**config.mk**
```make
export PLATFORM = asap7
export DESIGN_NAME = alu_cmd_sequencer
export DESIGN_NICKNAME = d
export VERILOG_FILES = /design/src/rtl/alu_cmd_sequencer.sv
export SDC_FILE = /design/constraint.sdc
export NUM_CORES = 1
export LEC_CHECK = 0
export ABC_AREA = 0
export BUFFER_PORTS_ARGS = -buffer_cell BUFx2_ASAP7_75t_R
export CAP_MARGIN = 20
export CORE_MARGIN = 2.5
export CORE_UTILIZATION = 58
export CORNER = BC
export CTS_CLUSTER_DIAMETER = 8
export DETAILED_ROUTE_END_ITERATION = 10
export GPL_TIMING_DRIVEN = 0
export HOLD_SLACK_MARGIN = 8.0
export PLACE_DENSITY = 0.82
export REMOVE_ABC_BUFFERS = 1
export SYNTH_ARGS = -nofsm -noshare
export SYNTH_HDL_FRONTEND = slang
export SYNTH_SLANG_ARGS = --single-unit
```
**constraint.sdc**
```tcl
# times in ps, capacitances in fF
create_clock -name clk -period 224 [get_ports clk]
set_input_delay 44.8 -clock clk [delete_from_list [all_inputs] [get_ports clk]]
set_output_delay 44.8 -clock clk [all_outputs]
set_load 10 [all_outputs]
```
**src/rtl/alu_cmd_sequencer.sv**
```systemverilog
// Command sequencer for the 4-bit ALU: queues commands, issues one at a time, holds the accumulator.
// Optional divide-by-zero guard enabled by defining ALU_SEQ_DIV0_GUARD_EN.
module alu_cmd_sequencer #(
  parameter int DEPTH = 4
) (
  input  logic       clk,
  input  logic       rst,
  input  logic       cmd_valid,
  output logic       cmd_ready,
  input  logic       cmd_load,
  input  logic [3:0] cmd_op,
  input  logic [3:0] cmd_data,
  output logic [3:0] alu_a,
  output logic [3:0] alu_b,
  output logic [3:0] alu_sel,
  input  logic [7:0] alu_result,
  output logic       res_valid,
  input  logic       res_ready,
  output logic [7:0] res_data,
  output logic       res_err,
  output logic       bus_en,
  output logic [3:0] acc,
  output logic       busy
);

  localparam int AW = $clog2(DEPTH);

  localparam logic [1:0] IDLE   = 2'd0;
  localparam logic [1:0] ISSUE  = 2'd1;
  localparam logic [1:0] RESULT = 2'd2;

  logic [1:0]  state;
  logic [8:0]  fifo_mem [DEPTH];
  logic [AW:0] wr_ptr;
  logic [AW:0] rd_ptr;
  logic        empty;
  logic        full;
  logic        push;
  logic        pop;
  logic [8:0]  head_p0;
  logic        div0;

  // Compare ops only report; they never disturb the accumulator.
  function automatic logic is_compare(input logic [3:0] op);
    return (op == 4'b1110) || (op == 4'b1111);
  endfunction

  assign empty     = (wr_ptr == rd_ptr);
  assign full      = (wr_ptr[AW] != rd_ptr[AW]) && (wr_ptr[AW-1:0] == rd_ptr[AW-1:0]);
  assign cmd_ready = !full;
  assign push      = cmd_valid && !full;
  assign pop       = (state == IDLE) && !empty;
  assign head_p0   = fifo_mem[rd_ptr[AW-1:0]];

  assign res_valid = (state == RESULT);
  assign bus_en    = res_valid;
  assign busy      = (state != IDLE) || !empty;

`ifdef ALU_SEQ_DIV0_GUARD_EN
  assign div0 = (alu_sel == 4'b0011) && (alu_b == 4'd0);
`else
  assign div0 = 1'b0;
`endif

  // Storage is not reset; only the pointers define what is valid.
  always_ff @(posedge clk) begin
    if (push) fifo_mem[wr_ptr[AW-1:0]] <= {cmd_load, cmd_op, cmd_data};
  end

  always_ff @(posedge clk) begin
    if (rst) begin
      wr_ptr <= '0;
      rd_ptr <= '0;
    end else begin
      if (push) wr_ptr <= wr_ptr + 1'b1;
      if (pop)  rd_ptr <= rd_ptr + 1'b1;
    end
  end

  // Stage boundary: head entry -> ALU inputs (IDLE), ALU output -> result (ISSUE)
  always_ff @(posedge clk) begin
    if (rst) begin
      state    <= IDLE;
      acc      <= '0;
      alu_a    <= '0;
      alu_b    <= '0;
      alu_sel  <= '0;
      res_data <= '0;
      res_err  <= 1'b0;
    end else begin
      case (state)
        IDLE: begin
          if (pop) begin
            if (head_p0[8]) begin
              acc <= head_p0[3:0];
            end else begin
              alu_a   <= acc;
              alu_b   <= head_p0[3:0];
              alu_sel <= head_p0[7:4];
              state   <= ISSUE;
            end
          end
        end
        ISSUE: begin
          res_data <= div0 ? 8'hFF : alu_result;
          res_err  <= div0;
          if (!is_compare(alu_sel) && !div0) acc <= alu_result[3:0];
          state <= RESULT;
        end
        RESULT: begin
          if (res_ready) state <= IDLE;
        end
        default: state <= IDLE;
      endcase
    end
  end

endmodule

```
Word level (Yosys, flattened, before mapping)
Memory sizes are Yosys's and may differ from the RTL's. A register that Yosys moved wholly into a read port is not among the register bits. Index checks and enable logic that the tools add are counted.

Register bits after elaboration: 32. Latch bits: 0. Bits in writable memories: 36. ROM bits: 0. Bits of input ports: 21. Output and inout bits: 29. Memories kept: 1.

Add/sub/neg operators: 2. $mul: 0. Divide/modulo/power cells: 0. $lt $le $gt $ge: 0. Equal/unequal tests: 12. Shifts and indexed selects: 0. Muxes and demuxes: 12. Bitwise gates (word level): 1. Reductions and logical operators: 13.

Memory list: fifo_mem (depth 4, width 9, read ports 1, clocked after memory_dff 1, wr ports 1, RTL line 33) `logic [8:0] fifo_mem [DEPTH];`.

Operators with widths (count): 4-bit two-way mux (3); 2-bit two-way mux (5); 2-bit != test (second input constant) (5); 4-bit equality test (second input constant) (2); 4-bit case mux with 2 select lines (1); 3-bit by 1-bit adder with 3-bit output (second input constant) (2); 2-bit case mux with 3 select lines (1); 3-bit AND reduction (2); 4-bit AND reduction (1); 2-bit nonzero test (2); 3-bit equality test (1); 1-bit logical AND (3); 2-bit by 1-bit equality test with 1-bit output (second input constant) (1); 2-bit equality test (1); 2-bit equality test (second input constant) (1); 1-bit logical NOT (2); 2-bit logical NOT (1); 1-bit logical OR (2); 1-bit two-way mux (2); 1-bit != test (1); 1-bit inverter (1).

Depth between registers and ports, before layout
Gate-level depths: netlist (run 1).

Depth after elaboration: 6. Mapped depth: 8.

Worst setup path before layout (run 1)
Ideal clock, no wire load.

Path type: register -> register. Start point: register wr_ptr[0]. End point: register wr_ptr[1]. Library setup time: 15.1 ps. Arrival: 196.2 ps. Slack: 12.7 ps. Stages on the path, launching flop included: 8. Cell sequence: DFFHQNx1 -> XOR2x2 -> OR3x2 -> AND3x2 -> AND2x2 -> BUFx6f -> BUFx6f -> OA21x2.

Cells in the longest elaborated chain, start to end: 4. Elaborated cells on any way between the ends: 5. Those cells by class: 1 x add/sub; 1 x eq/ne; 3 x reduce/logical.

RTL lines: start, declared (RTL line 34) `logic [AW:0] wr_ptr;`; start signal, assigned (RTL line 75) `if (push) wr_ptr <= wr_ptr + 1'b1;`; 2-bit equality test (RTL line 49) `assign full = (wr_ptr[AW] != rd_ptr[AW]) && (wr_ptr[AW-1:0] == rd_ptr[AW-1:0]);`; 1-bit logical AND (RTL line 49); 1-bit logical NOT; named net cmd_ready (RTL line 9) `output logic cmd_ready,`; 1-bit logical AND (RTL line 51) `assign push = cmd_valid && !full;`.

The timed path passes the listed nets, and every way through them passes these cells. A chain may end at the register's enable or synchronous reset.

Worst setup path in the final report (run 1)
Start point: register wr_ptr[0]. End point: output busy.

Cells in the longest elaborated chain, start to end: 3.

RTL lines: 3-bit equality test (RTL line 48) `assign empty = (wr_ptr == rd_ptr);`; 1-bit logical NOT (RTL line 57) `assign busy = (state != IDLE) || !empty;`; 1-bit logical OR (RTL line 57); end, declared (RTL line 23) `output logic busy`.

No other way between the ends.

==> results of run 1 <==
==> final cells by class <==
| type | instances | area (um2) | area share [%] |
|---|---|---|---|
| Multi-Input combinational cell | 212 | 20.98 | 40.17 |
| Sequential cell | 70 | 20.50 | 39.25 |
| Timing Repair Buffer | 57 | 4.549 | 8.710 |
| Inverter | 51 | 2.260 | 4.327 |
| Clock buffer | 15 | 2.027 | 3.881 |
| Tap cell | 64 | 1.866 | 3.573 |
| Tie cell | 1 | 0.04374 | 0.08375 |
==> sequential cells by signal, summed over array words and instances (netlist names), named ones only <==
signal and cells:
state 2, res_data 8, fifo_mem 36, alu_sel 4, alu_a 4, alu_b 4, acc 4, wr_ptr 3
rd_ptr 3
==> power by group <==
group	total (W)	internal, W	switching [W]
registers	0.000937	0.000801	0.000136
clock network	0.000390	0.000224	0.000166
logic	0.00119	0.000535	0.000650
total	0.00251	0.00156	0.000952
==> how the worst max path moves through the flow <==
stage                                start                    end  cells after the start
floorplan                             flop  alu_b[0]$_SDFFE_PP0P_                      4
global placement                      flop  alu_b[3]$_SDFFE_PP0P_                      4
detailed placement                    flop  alu_b[1]$_SDFFE_PP0P_                      4
CTS                 wr_ptr[0]$_SDFFE_PP0P_                   busy                      4
global route        wr_ptr[2]$_SDFFE_PP0P_                   busy                      4
finish              wr_ptr[0]$_SDFFE_PP0P_                   busy                      4
==> through the flow <==
stage | hold slack, ps | utilization (%)
6_report | 13.33 | 67.84
5_1_grt | 10.27 | 67.84
4_1_cts | 12.72 | 67.29
3_5_place_dp | 42.63 | 63.60
3_3_place_gp | 42.94 | 63.60
2_1_floorplan | 41.73 | -
==> cell families after synthesis <==
logic type | after synthesis | synth area share [%]
DFF | 70 | 43.78
AOI/OAI and AO/OA | 108 | 22.98
and+or+nand+nor | 96 | 18.98
buffers and inverters | 76 | 11.32
other | 1 | 0.09381
xor gates and xnor gates | 8 | 2.846
==> cell usage in the layout, fill, tap and decap left out, types with 3 or more instances in the layout <==
cell / instances
AND2x2_ASAP7_75t_R: 8
AND3x1_ASAP7_75t_R: 4
AND3x2_ASAP7_75t_R: 3
AO21x1_ASAP7_75t_R: 61
AO21x2_ASAP7_75t_R: 3
BUFx12_ASAP7_75t_R: 3
BUFx2_ASAP7_75t_R: 55
BUFx3_ASAP7_75t_R: 7
BUFx6f_ASAP7_75t_R: 4
DFFHQNx1_ASAP7_75t_R: 65
DFFHQNx2_ASAP7_75t_R: 4
INVx1_ASAP7_75t_R: 49
NAND2x1_ASAP7_75t_R: 11
NOR2x1_ASAP7_75t_R: 43
NOR2x2_ASAP7_75t_R: 3
OA211x2_ASAP7_75t_R: 31
OA21x2_ASAP7_75t_R: 4
OAI21x1_ASAP7_75t_R: 8
OR2x2_ASAP7_75t_R: 4
OR3x1_ASAP7_75t_R: 13
XNOR2x1_ASAP7_75t_R: 3
XOR2x2_ASAP7_75t_R: 3
==> critical path, delay by kind of cell, from the launching register on <==
family	cells	cell delay (ps)
XOR/XNOR	1	23
buffers and inverters	1	17
flip-flops	1	47
AND/OR/NAND/NOR	2	56
==> layer usage <==
layer | up-vias | GRT usage, %
M7 | - | 0
M1 | 1246 | -
M5 | 0 | 2.000
M2 | 1537 | 11.91
M3 | 142 | 9.251
M6 | 0 | 0
M4 | 33 | 2.105
==> repair_timing <==
action,in CTS,in global routing
pin swaps,4,1
setup endpoints to repair,40,33
resized for setup,11,5
setup buffers,6,3
==> flow_summary.ini, run 1 <==
[synthesis]
post_synth_num_cell_types = 30
yosysMostFrequentCell = DFFHQNx1_ASAP7_75t_R
synth_top_cells_by_area = DFFHQNx1_ASAP7_75t_R 44%, AO21x1_ASAP7_75t_R 11%, NOR2x1_ASAP7_75t_R 8.1%, OA211x2_ASAP7_75t_R 7.8%, INVx1_ASAP7_75t_R 4.7%
async_flop_share_pct = 0
synth_area_per_cell_um2 = 0.1299
yosysTopAreaCellShare_pct = 43.78
synth_largest_area_cell = DFFHQNx1_ASAP7_75t_R
synthCells = 359
yosys_warnings = 1
yosys-top-cells-count = 70 x DFFHQNx1_ASAP7_75t_R, 61 x AO21x1_ASAP7_75t_R, 50 x INVx1_ASAP7_75t_R
synth-main-ff-cell = DFFHQNx1_ASAP7_75t_R
synth.ff_latch_count = 70
synth_area_um2 = 46.63
ys_seq_area_share_pct = 43.78

[timing]
report.final.hold_viol_count = 0
timing_max_transition_violations_final = 0
setup_ws_ps = -11.90
grt_setup_unrepaired = true
tightestPinTransition_ps = 117.7
final_period_minus_worst_setup_slack_ps = 235.9
fin_tns_setup_ps = -14.43
fmax_mhz = 4239
final.setup_skew_ps = 3.539
setup_violations = 2
tcrit_tclk_final_pct = 105.3
maxSlewHeadroom_pct = 63.21

[worst_setup_path]
r2r_start = rd_ptr[0]$_SDFFE_PP0P_
worst_ep_required_time_ps = 179
crit_path_max_cell_delay_ps = 47
critical_path_class = flop to output pin
ff2ff_setup_slack_ps = -3
launching_element_type_of_the_critical_path = flop
critPathMaxFanout = 3
worstSetupEndpointType = output pin
cpMaxStageDelayCell = DFFHQNx2_ASAP7_75t_R
reg2regPathDepth = 6
critPathArrivalTime_ps = 191
worst_reg2reg_path_endpoint = rd_ptr[2]$_SDFFE_PP0P_
worstPathCellList = XOR2x2 -> OR3x4 -> OR3x1 -> BUFx6f

[detailed_routing]
routed-via-count = 2958
detail_route.first_pass.iterations = 4
first_iter_violations = 57
wl_m4_um = 71
wl_per_cell_um = 1.728
finalWirelength_um = 812
routed.top_layer = M5
m3_wirelength_um = 355
drt-vias-per-instance = 6.294
drt-m2-wl_um = 356
drc_errors = 0
antenna_violating_nets_post_route = 0

[min_path]
hp-class = input pin to flop
timing.hold.worst_endpoint = fifo_mem[3][8]$_DFFE_PP_
worst_hold_path.num_cells = 2
hold_path.startpoint = cmd_load

[global_routing]
vias_in_the_first_global_route = 2744
grt_first_pass_wirelength_um = 1314
globalRouteTotalUtil_pct = 5.163
grt-ovfl-total = 0
grt_max_degree = 29

[clock_network]
worst_setup_hold_path_clk_slew_ps = 25
cts_num_sinks = 70
cts.htree.levels = 3
cts_tree = done
cts_max_path_buffers = 2
cts_buffers = 9
clockRootBuffer = BUFx2_ASAP7_75t_R
cts-hold-fix-buffers = 0
clkLatencyLatePin_ps = 46

[run_status]
violations = negative setup slack
outcome = finished, violations left

[cells_and_area]
area_growth_pct = 12.01
num_antenna_cells = 0
final_area_um2 = 52.23
post_layout_nonfiller_instances = 470
layout.filler_cells = 390
drive_above_1_share_pct = 35.71
final_net_count = 423

[placed_design]
placed_area_um2 = 48.96
place_congestion = 0.5428
dpl.hpwl_um = 577.3
placement.setup.worst_slack_ps = -79.81
port-buffer-count = 48
placed_cells = 446

[floorplan]
fp-row-count = 32
core-area_um2 = 76.98
fp.dieH_um = 13.97
full_die_area_um2 = 195.0
die_width_um = 13.97
ioPinCount = 50
floorplan.initialDensity_pct = 60.57

[job]
cap_viol_max_count = 0

[power_and_ir_drop]
worst_ir_drop_vdd_mv = 11.65
static-leakage-power_nw = 32.68
cellPowerDensity_nw_per_um2 = 48100
power_w = 0.002512
Note: power is estimated with default switching activity, not from simulation.
==> run 2: changes to the inputs <==
--- a/config.mk
+++ b/config.mk
@@ -9,13 +9,12 @@
 export BUFFER_PORTS_ARGS = -buffer_cell BUFx2_ASAP7_75t_R
 export CAP_MARGIN = 20
 export CORE_MARGIN = 2.5
-export CORE_UTILIZATION = 58
+export CORE_UTILIZATION = 55
 export CORNER = BC
 export CTS_CLUSTER_DIAMETER = 8
 export DETAILED_ROUTE_END_ITERATION = 10
 export GPL_TIMING_DRIVEN = 0
-export HOLD_SLACK_MARGIN = 8.0
-export PLACE_DENSITY = 0.82
+export PLACE_DENSITY = 0.78
 export REMOVE_ABC_BUFFERS = 1
 export SYNTH_ARGS = -nofsm -noshare
 export SYNTH_HDL_FRONTEND = slang
==> constraint.sdc (replaced) <==
# times in ps, capacitances in fF
create_clock -name clk -period 224 [get_ports clk]
set_input_delay 11.2 -clock clk [delete_from_list [all_inputs] [get_ports clk]]
set_output_delay 11.2 -clock clk [all_outputs]
set_load 10 [all_outputs]
==> flow_summary.ini, run 2 (synthesized netlist as in run 1, its figures left out) <==
[run_status]
outcome = complete, no violations

[global_routing]
vias_in_the_first_global_route = 2840
grt_first_pass_wirelength_um = 1349
grt-ovfl-total = 0
grt_max_degree = 29
globalRouteTotalUtil_pct = 5.204

[floorplan]
die_width_um = 14.21
full_die_area_um2 = 201.8
fp-row-count = 33
floorplan.initialDensity_pct = 57.34
ioPinCount = 50
fp.dieH_um = 14.21
core-area_um2 = 81.31

[timing]
final_period_minus_worst_setup_slack_ps = 217.0
maxSlewHeadroom_pct = 62.89
final.setup_skew_ps = 4.110
holdWs_ps = 3.881
timing_max_transition_violations_final = 0
tightestPinTransition_ps = 118.7
grt_setup_unrepaired = false
fmax_mhz = 4609
fin_tns_setup_ps = 0
report.final.hold_viol_count = 0
tcrit_tclk_final_pct = 96.86
setup_violations = 0

[placed_design]
dpl.hpwl_um = 590.5
port-buffer-count = 48
placed_area_um2 = 49.02
place_congestion = 0.5372
placed_cells = 448

[power_and_ir_drop]
cellPowerDensity_nw_per_um2 = 46710
worst_ir_drop_vdd_mv = 11.92
static-leakage-power_nw = 33.11

[cells_and_area]
largest_reg_flops = 36
drive_above_1_share_pct = 39.30
area_growth_pct = 15.38
layout_common_cells = 85 x BUFx2_ASAP7_75t_R, 65 x DFFHQNx1_ASAP7_75t_R, 61 x AO21x1_ASAP7_75t_R, 50 x INVx1_ASAP7_75t_R, 43 x NOR2x1_ASAP7_75t_R
post_layout_nonfiller_instances = 496
mostFrequentLayoutCell = BUFx2_ASAP7_75t_R
final_area_um2 = 53.80
final_net_count = 446
num_antenna_cells = 0

[job]
cap_viol_max_count = 0

[clock_network]
cts_num_sinks = 70
clkLatencyLatePin_ps = 46
cts_buffers = 9
clockRootBuffer = BUFx2_ASAP7_75t_R
cts_max_path_buffers = 2
cts_tree = done
cts.htree.levels = 3
worst_setup_hold_path_clk_slew_ps = 26

[detailed_routing]
routed-via-count = 3042
antenna_violating_nets_post_route = 0
wl_per_cell_um = 1.724
finalWirelength_um = 855
wl_m4_um = 97
detail_route.first_pass.iterations = 3
drt-m2-wl_um = 357
routed.top_layer = M5
m3_wirelength_um = 373
drt-vias-per-instance = 6.133
first_iter_violations = 72
drc_errors = 0

[worst_setup_path]
ff2ff_setup_slack_ps = 10
critPathArrivalTime_ps = 206
critPathMaxFanout = 3
r2r_start = wr_ptr[2]$_SDFFE_PP0P_
crit_path_start = rd_ptr[2]$_SDFFE_PP0P_
reg2regPathDepth = 6
worstSetupEndpointType = output pin
launching_element_type_of_the_critical_path = flop
worst_reg2reg_path_endpoint = rd_ptr[2]$_SDFFE_PP0P_
critical_path_class = flop to output pin
worst_ep_required_time_ps = 213

[min_path]
hp-class = input pin to flop
timing.hold.worst_endpoint = fifo_mem[2][0]$_DFFE_PP_
hold_path.startpoint = cmd_data[0]
worst_hold_path.num_cells = 4
-- run 2: cell types whose count changed in the layout (fill, tap and decap cells not counted), sizes merged --
cell,delta
BUF,+24
-- run 2: how the worst max path moves through the flow --
| stage | end | slack, ps |
|---|---|---|
| 2_1_floorplan | alu_b[0]$_SDFFE_PP0P_ | -44 |
| 3_3_place_gp | alu_b[1]$_SDFFE_PP0P_ | -80 |
| 3_5_place_dp | alu_sel[2]$_SDFFE_PP0P_ | -81 |
| 4_1_cts | busy | 3 |
| 5_1_grt | busy | 1 |
| 6_report | busy | 7 |
-- run 2: what timing repair did --
| item | in CTS | in global routing |
|---|---|---|
| resized for setup | 7 | 3 |
| hold buffers | 24 | 2 |
| setup buffers | 4 | 2 |
| endpoints found under the setup margin | 35 | 14 |
| endpoints found under the hold margin | 46 | 4 |
| pin swaps | 0 | 1 |
| cloned | 0 | 0 |
-- run 2: report_power, final --
group / leakage [nW] / switching [W] / internal [W]
registers: 11.3 / 0.000140 / 0.000801
logic: 20.1 / 0.000651 / 0.000532
clock network: 1.71 / 0.000164 / 0.000224
-- run 2: per-layer routing --
layer | vias up | track usage (%)
M7 | - | 0
M3 | 129 | 9.521
M2 | 1592 | 11.73
M1 | 1294 | -
M5 | 0 | 1.843
M6 | 0 | 0
M4 | 27 | 2.366
-- run 2: per-stage QoR --
step	utilization, %	setup WS, ps	power [W]
after floorplan	-	-43.92	0.001929
after global placement	60.28	-79.62	0.002093
after detailed placement	60.28	-80.73	0.002105
after CTS	65.64	2.748	0.002504
after global routing	66.16	1.040	0.002597
final	66.16	7.040	0.002513
-- run 2: cell type report --
cell class                 count  area (um2)
fill                         424       27.51
multi-input combinational    212       21.00
sequential                    70       20.50
timing repair buffer          80       6.036
inverter                      51       2.245
clock buffer                  16       2.056
tap                           66       1.925
tie                            1     0.04374
-- run 2: critical path: stages, from the launching register on --
cell and delay (ps):
DFFHQNx2_ASAP7_75t_R 54, XOR2x2_ASAP7_75t_R 24, OR3x4_ASAP7_75t_R 33, OR3x1_ASAP7_75t_R 21, BUFx2_ASAP7_75t_R 25
==> run 3: changes to the inputs <==
--- a/config.mk
+++ b/config.mk
@@ -8,6 +8,7 @@
 export ABC_AREA = 0
 export BUFFER_PORTS_ARGS = -buffer_cell BUFx2_ASAP7_75t_R
 export CAP_MARGIN = 20
+export CORE_ASPECT_RATIO = 0.9
 export CORE_MARGIN = 2.5
 export CORE_UTILIZATION = 55
 export CORNER = BC
==> flow_summary.ini, run 3 (synthesized netlist as in run 1, its figures left out) <==
[floorplan]
core-area_um2 = 80.90
fp.dieH_um = 13.74
die_width_um = 14.71
ioPinCount = 50
fp-row-count = 31
floorplan.initialDensity_pct = 57.63
full_die_area_um2 = 202.0

[clock_network]
cts_max_path_buffers = 2
worst_setup_hold_path_clk_slew_ps = 25
cts_tree = done
cts.htree.levels = 3
clkLatencyLatePin_ps = 45
clockRootBuffer = BUFx2_ASAP7_75t_R
cts_buffers = 9
cts_num_sinks = 70

[power_and_ir_drop]
power_w = 0.002458
cellPowerDensity_nw_per_um2 = 46300
worst_ir_drop_vdd_mv = 16.47
static-leakage-power_nw = 32.48

[timing]
final.setup_skew_ps = 4.113
report.final.hold_viol_count = 0
timing_max_transition_violations_final = 0
maxSlewHeadroom_pct = 62.32
holdWs_ps = 1.826
final_period_minus_worst_setup_slack_ps = 216.3
tcrit_tclk_final_pct = 96.58
fmax_mhz = 4622
tightestPinTransition_ps = 120.6
grt_setup_unrepaired = false
setup_ws_ps = 7.650
setup_violations = 0

[cells_and_area]
multi_input_comb_area_um2 = 21.00
num_antenna_cells = 0
mostFrequentLayoutCell = BUFx2_ASAP7_75t_R
final_net_count = 442
drive_above_1_share_pct = 38.73
sequential_cell_area_um2 = 20.50
area_growth_pct = 13.85
largest_reg_flops = 36
layout.filler_cells = 441
layout_common_cells = 83 x BUFx2_ASAP7_75t_R, 65 x DFFHQNx1_ASAP7_75t_R, 61 x AO21x1_ASAP7_75t_R, 50 x INVx1_ASAP7_75t_R, 43 x NOR2x1_ASAP7_75t_R

[detailed_routing]
drt-m2-wl_um = 361
routed-via-count = 3090
detail_route.first_pass.iterations = 4
first_iter_violations = 66
drt-vias-per-instance = 6.332
wl_per_cell_um = 1.723
finalWirelength_um = 841
antenna_violating_nets_post_route = 0
drc_errors = 0
m3_wirelength_um = 360
wl_m4_um = 98

[worst_setup_path]
cpMaxStageDelayCell = DFFHQNx2_ASAP7_75t_R
r2r_start = wr_ptr[0]$_SDFFE_PP0P_
worstSetupEndpointType = output pin
worstPathCellList = XOR2x2 -> OR3x4 -> OR3x1 -> BUFx2
reg2regPathDepth = 6
worst_reg2reg_path_endpoint = rd_ptr[2]$_SDFFE_PP0P_
launching_element_type_of_the_critical_path = flop
buffers_inverters_on_critical_path = 1
crit_path_max_cell_delay_ps = 53
ff2ff_setup_slack_ps = 9
worst_ep_required_time_ps = 213
critPathArrivalTime_ps = 205
cp_top_family = simple AND/OR/NAND/NOR gates
critPathMaxFanout = 5
critical_path_class = flop to output pin

[global_routing]
globalRouteTotalUtil_pct = 5.093
grt_max_degree = 29
grt_first_pass_wirelength_um = 1354
grt-ovfl-total = 0
vias_in_the_first_global_route = 2831

[min_path]
hold_path.startpoint = rst
hp-class = input pin to flop
worst_hold_path.num_cells = 4
timing.hold.worst_endpoint = acc[2]$_SDFFE_PP0P_

[placed_design]
port-buffer-count = 48
dpl.hpwl_um = 583
place_congestion = 0.5175
placement.setup.worst_slack_ps = -77.79

[job]
cap_viol_max_count = 0

[run_status]
outcome = complete, no violations
## run 3: power by group
part | internal (W) | total [W] | switching [W]
clock network | 0.000177 | 0.000340 | 0.000163
registers | 0.000801 | 0.000941 | 0.000140
logic | 0.000529 | 0.00118 | 0.000648
total | 0.00151 | 0.00246 | 0.000951
## run 3: timing repair
action / CTS / global route
hold buffers: 23 / 1
endpoints found under the hold margin: 45 / 1
cloned: 0 / 0
setup buffers: 3 / 1
setup endpoints to repair: 30 / 13
pin swaps: 0 / 1
gates resized for setup: 7 / 3
## run 3: worst max-delay path by stage
stage	cells past startpoint	from	endpoint
6_report	4	wr_ptr[0]$_SDFFE_PP0P_	busy
4_1_cts	4	wr_ptr[0]$_SDFFE_PP0P_	busy
2_1_floorplan	4	flop	alu_b[0]$_SDFFE_PP0P_
3_5_place_dp	4	flop	alu_b[3]$_SDFFE_PP0P_
5_1_grt	4	wr_ptr[0]$_SDFFE_PP0P_	busy
3_3_place_gp	4	flop	alu_b[2]$_SDFFE_PP0P_
## run 3: worst min-delay path, stage by stage
cell and delay (ps):
BUFx2_ASAP7_75t_R 10, BUFx2_ASAP7_75t_R 19, OR3x1_ASAP7_75t_R 15, OAI21x1_ASAP7_75t_R 5
## run 3: layout make-up
cell class	count	share of cell area, %
Sequential cell	70	38.62
Clock inverter	1	0.1373
Clock buffer	15	3.213
Tap cell	62	3.406
Inverter	51	4.230
Multi-Input combinational cell	212	39.55
Timing Repair Buffer	76	10.77
Tie cell	1	0.08239
## run 3: metrics by stage
stage	instances	setup TNS [ps]	utilization [%]	cell area, um2
after floorplan	334	-705.0	-	43.59
after global placement	444	-1173	60.44	48.90
after detailed placement	444	-1200	60.44	48.90
after CTS	486	0	65.29	52.82
after global routing	488	0	65.62	53.09
final	488	0	65.62	53.09
## run 3: layer usage
metal,vias to the layer above,track usage (%),part of all wire [%]
M1,1285,-,-
M2,1597,12.31,43
M3,185,9.001,43
M4,23,2.331,12
M5,0,1.332,2.5
M6,0,0,0
M7,-,0,0
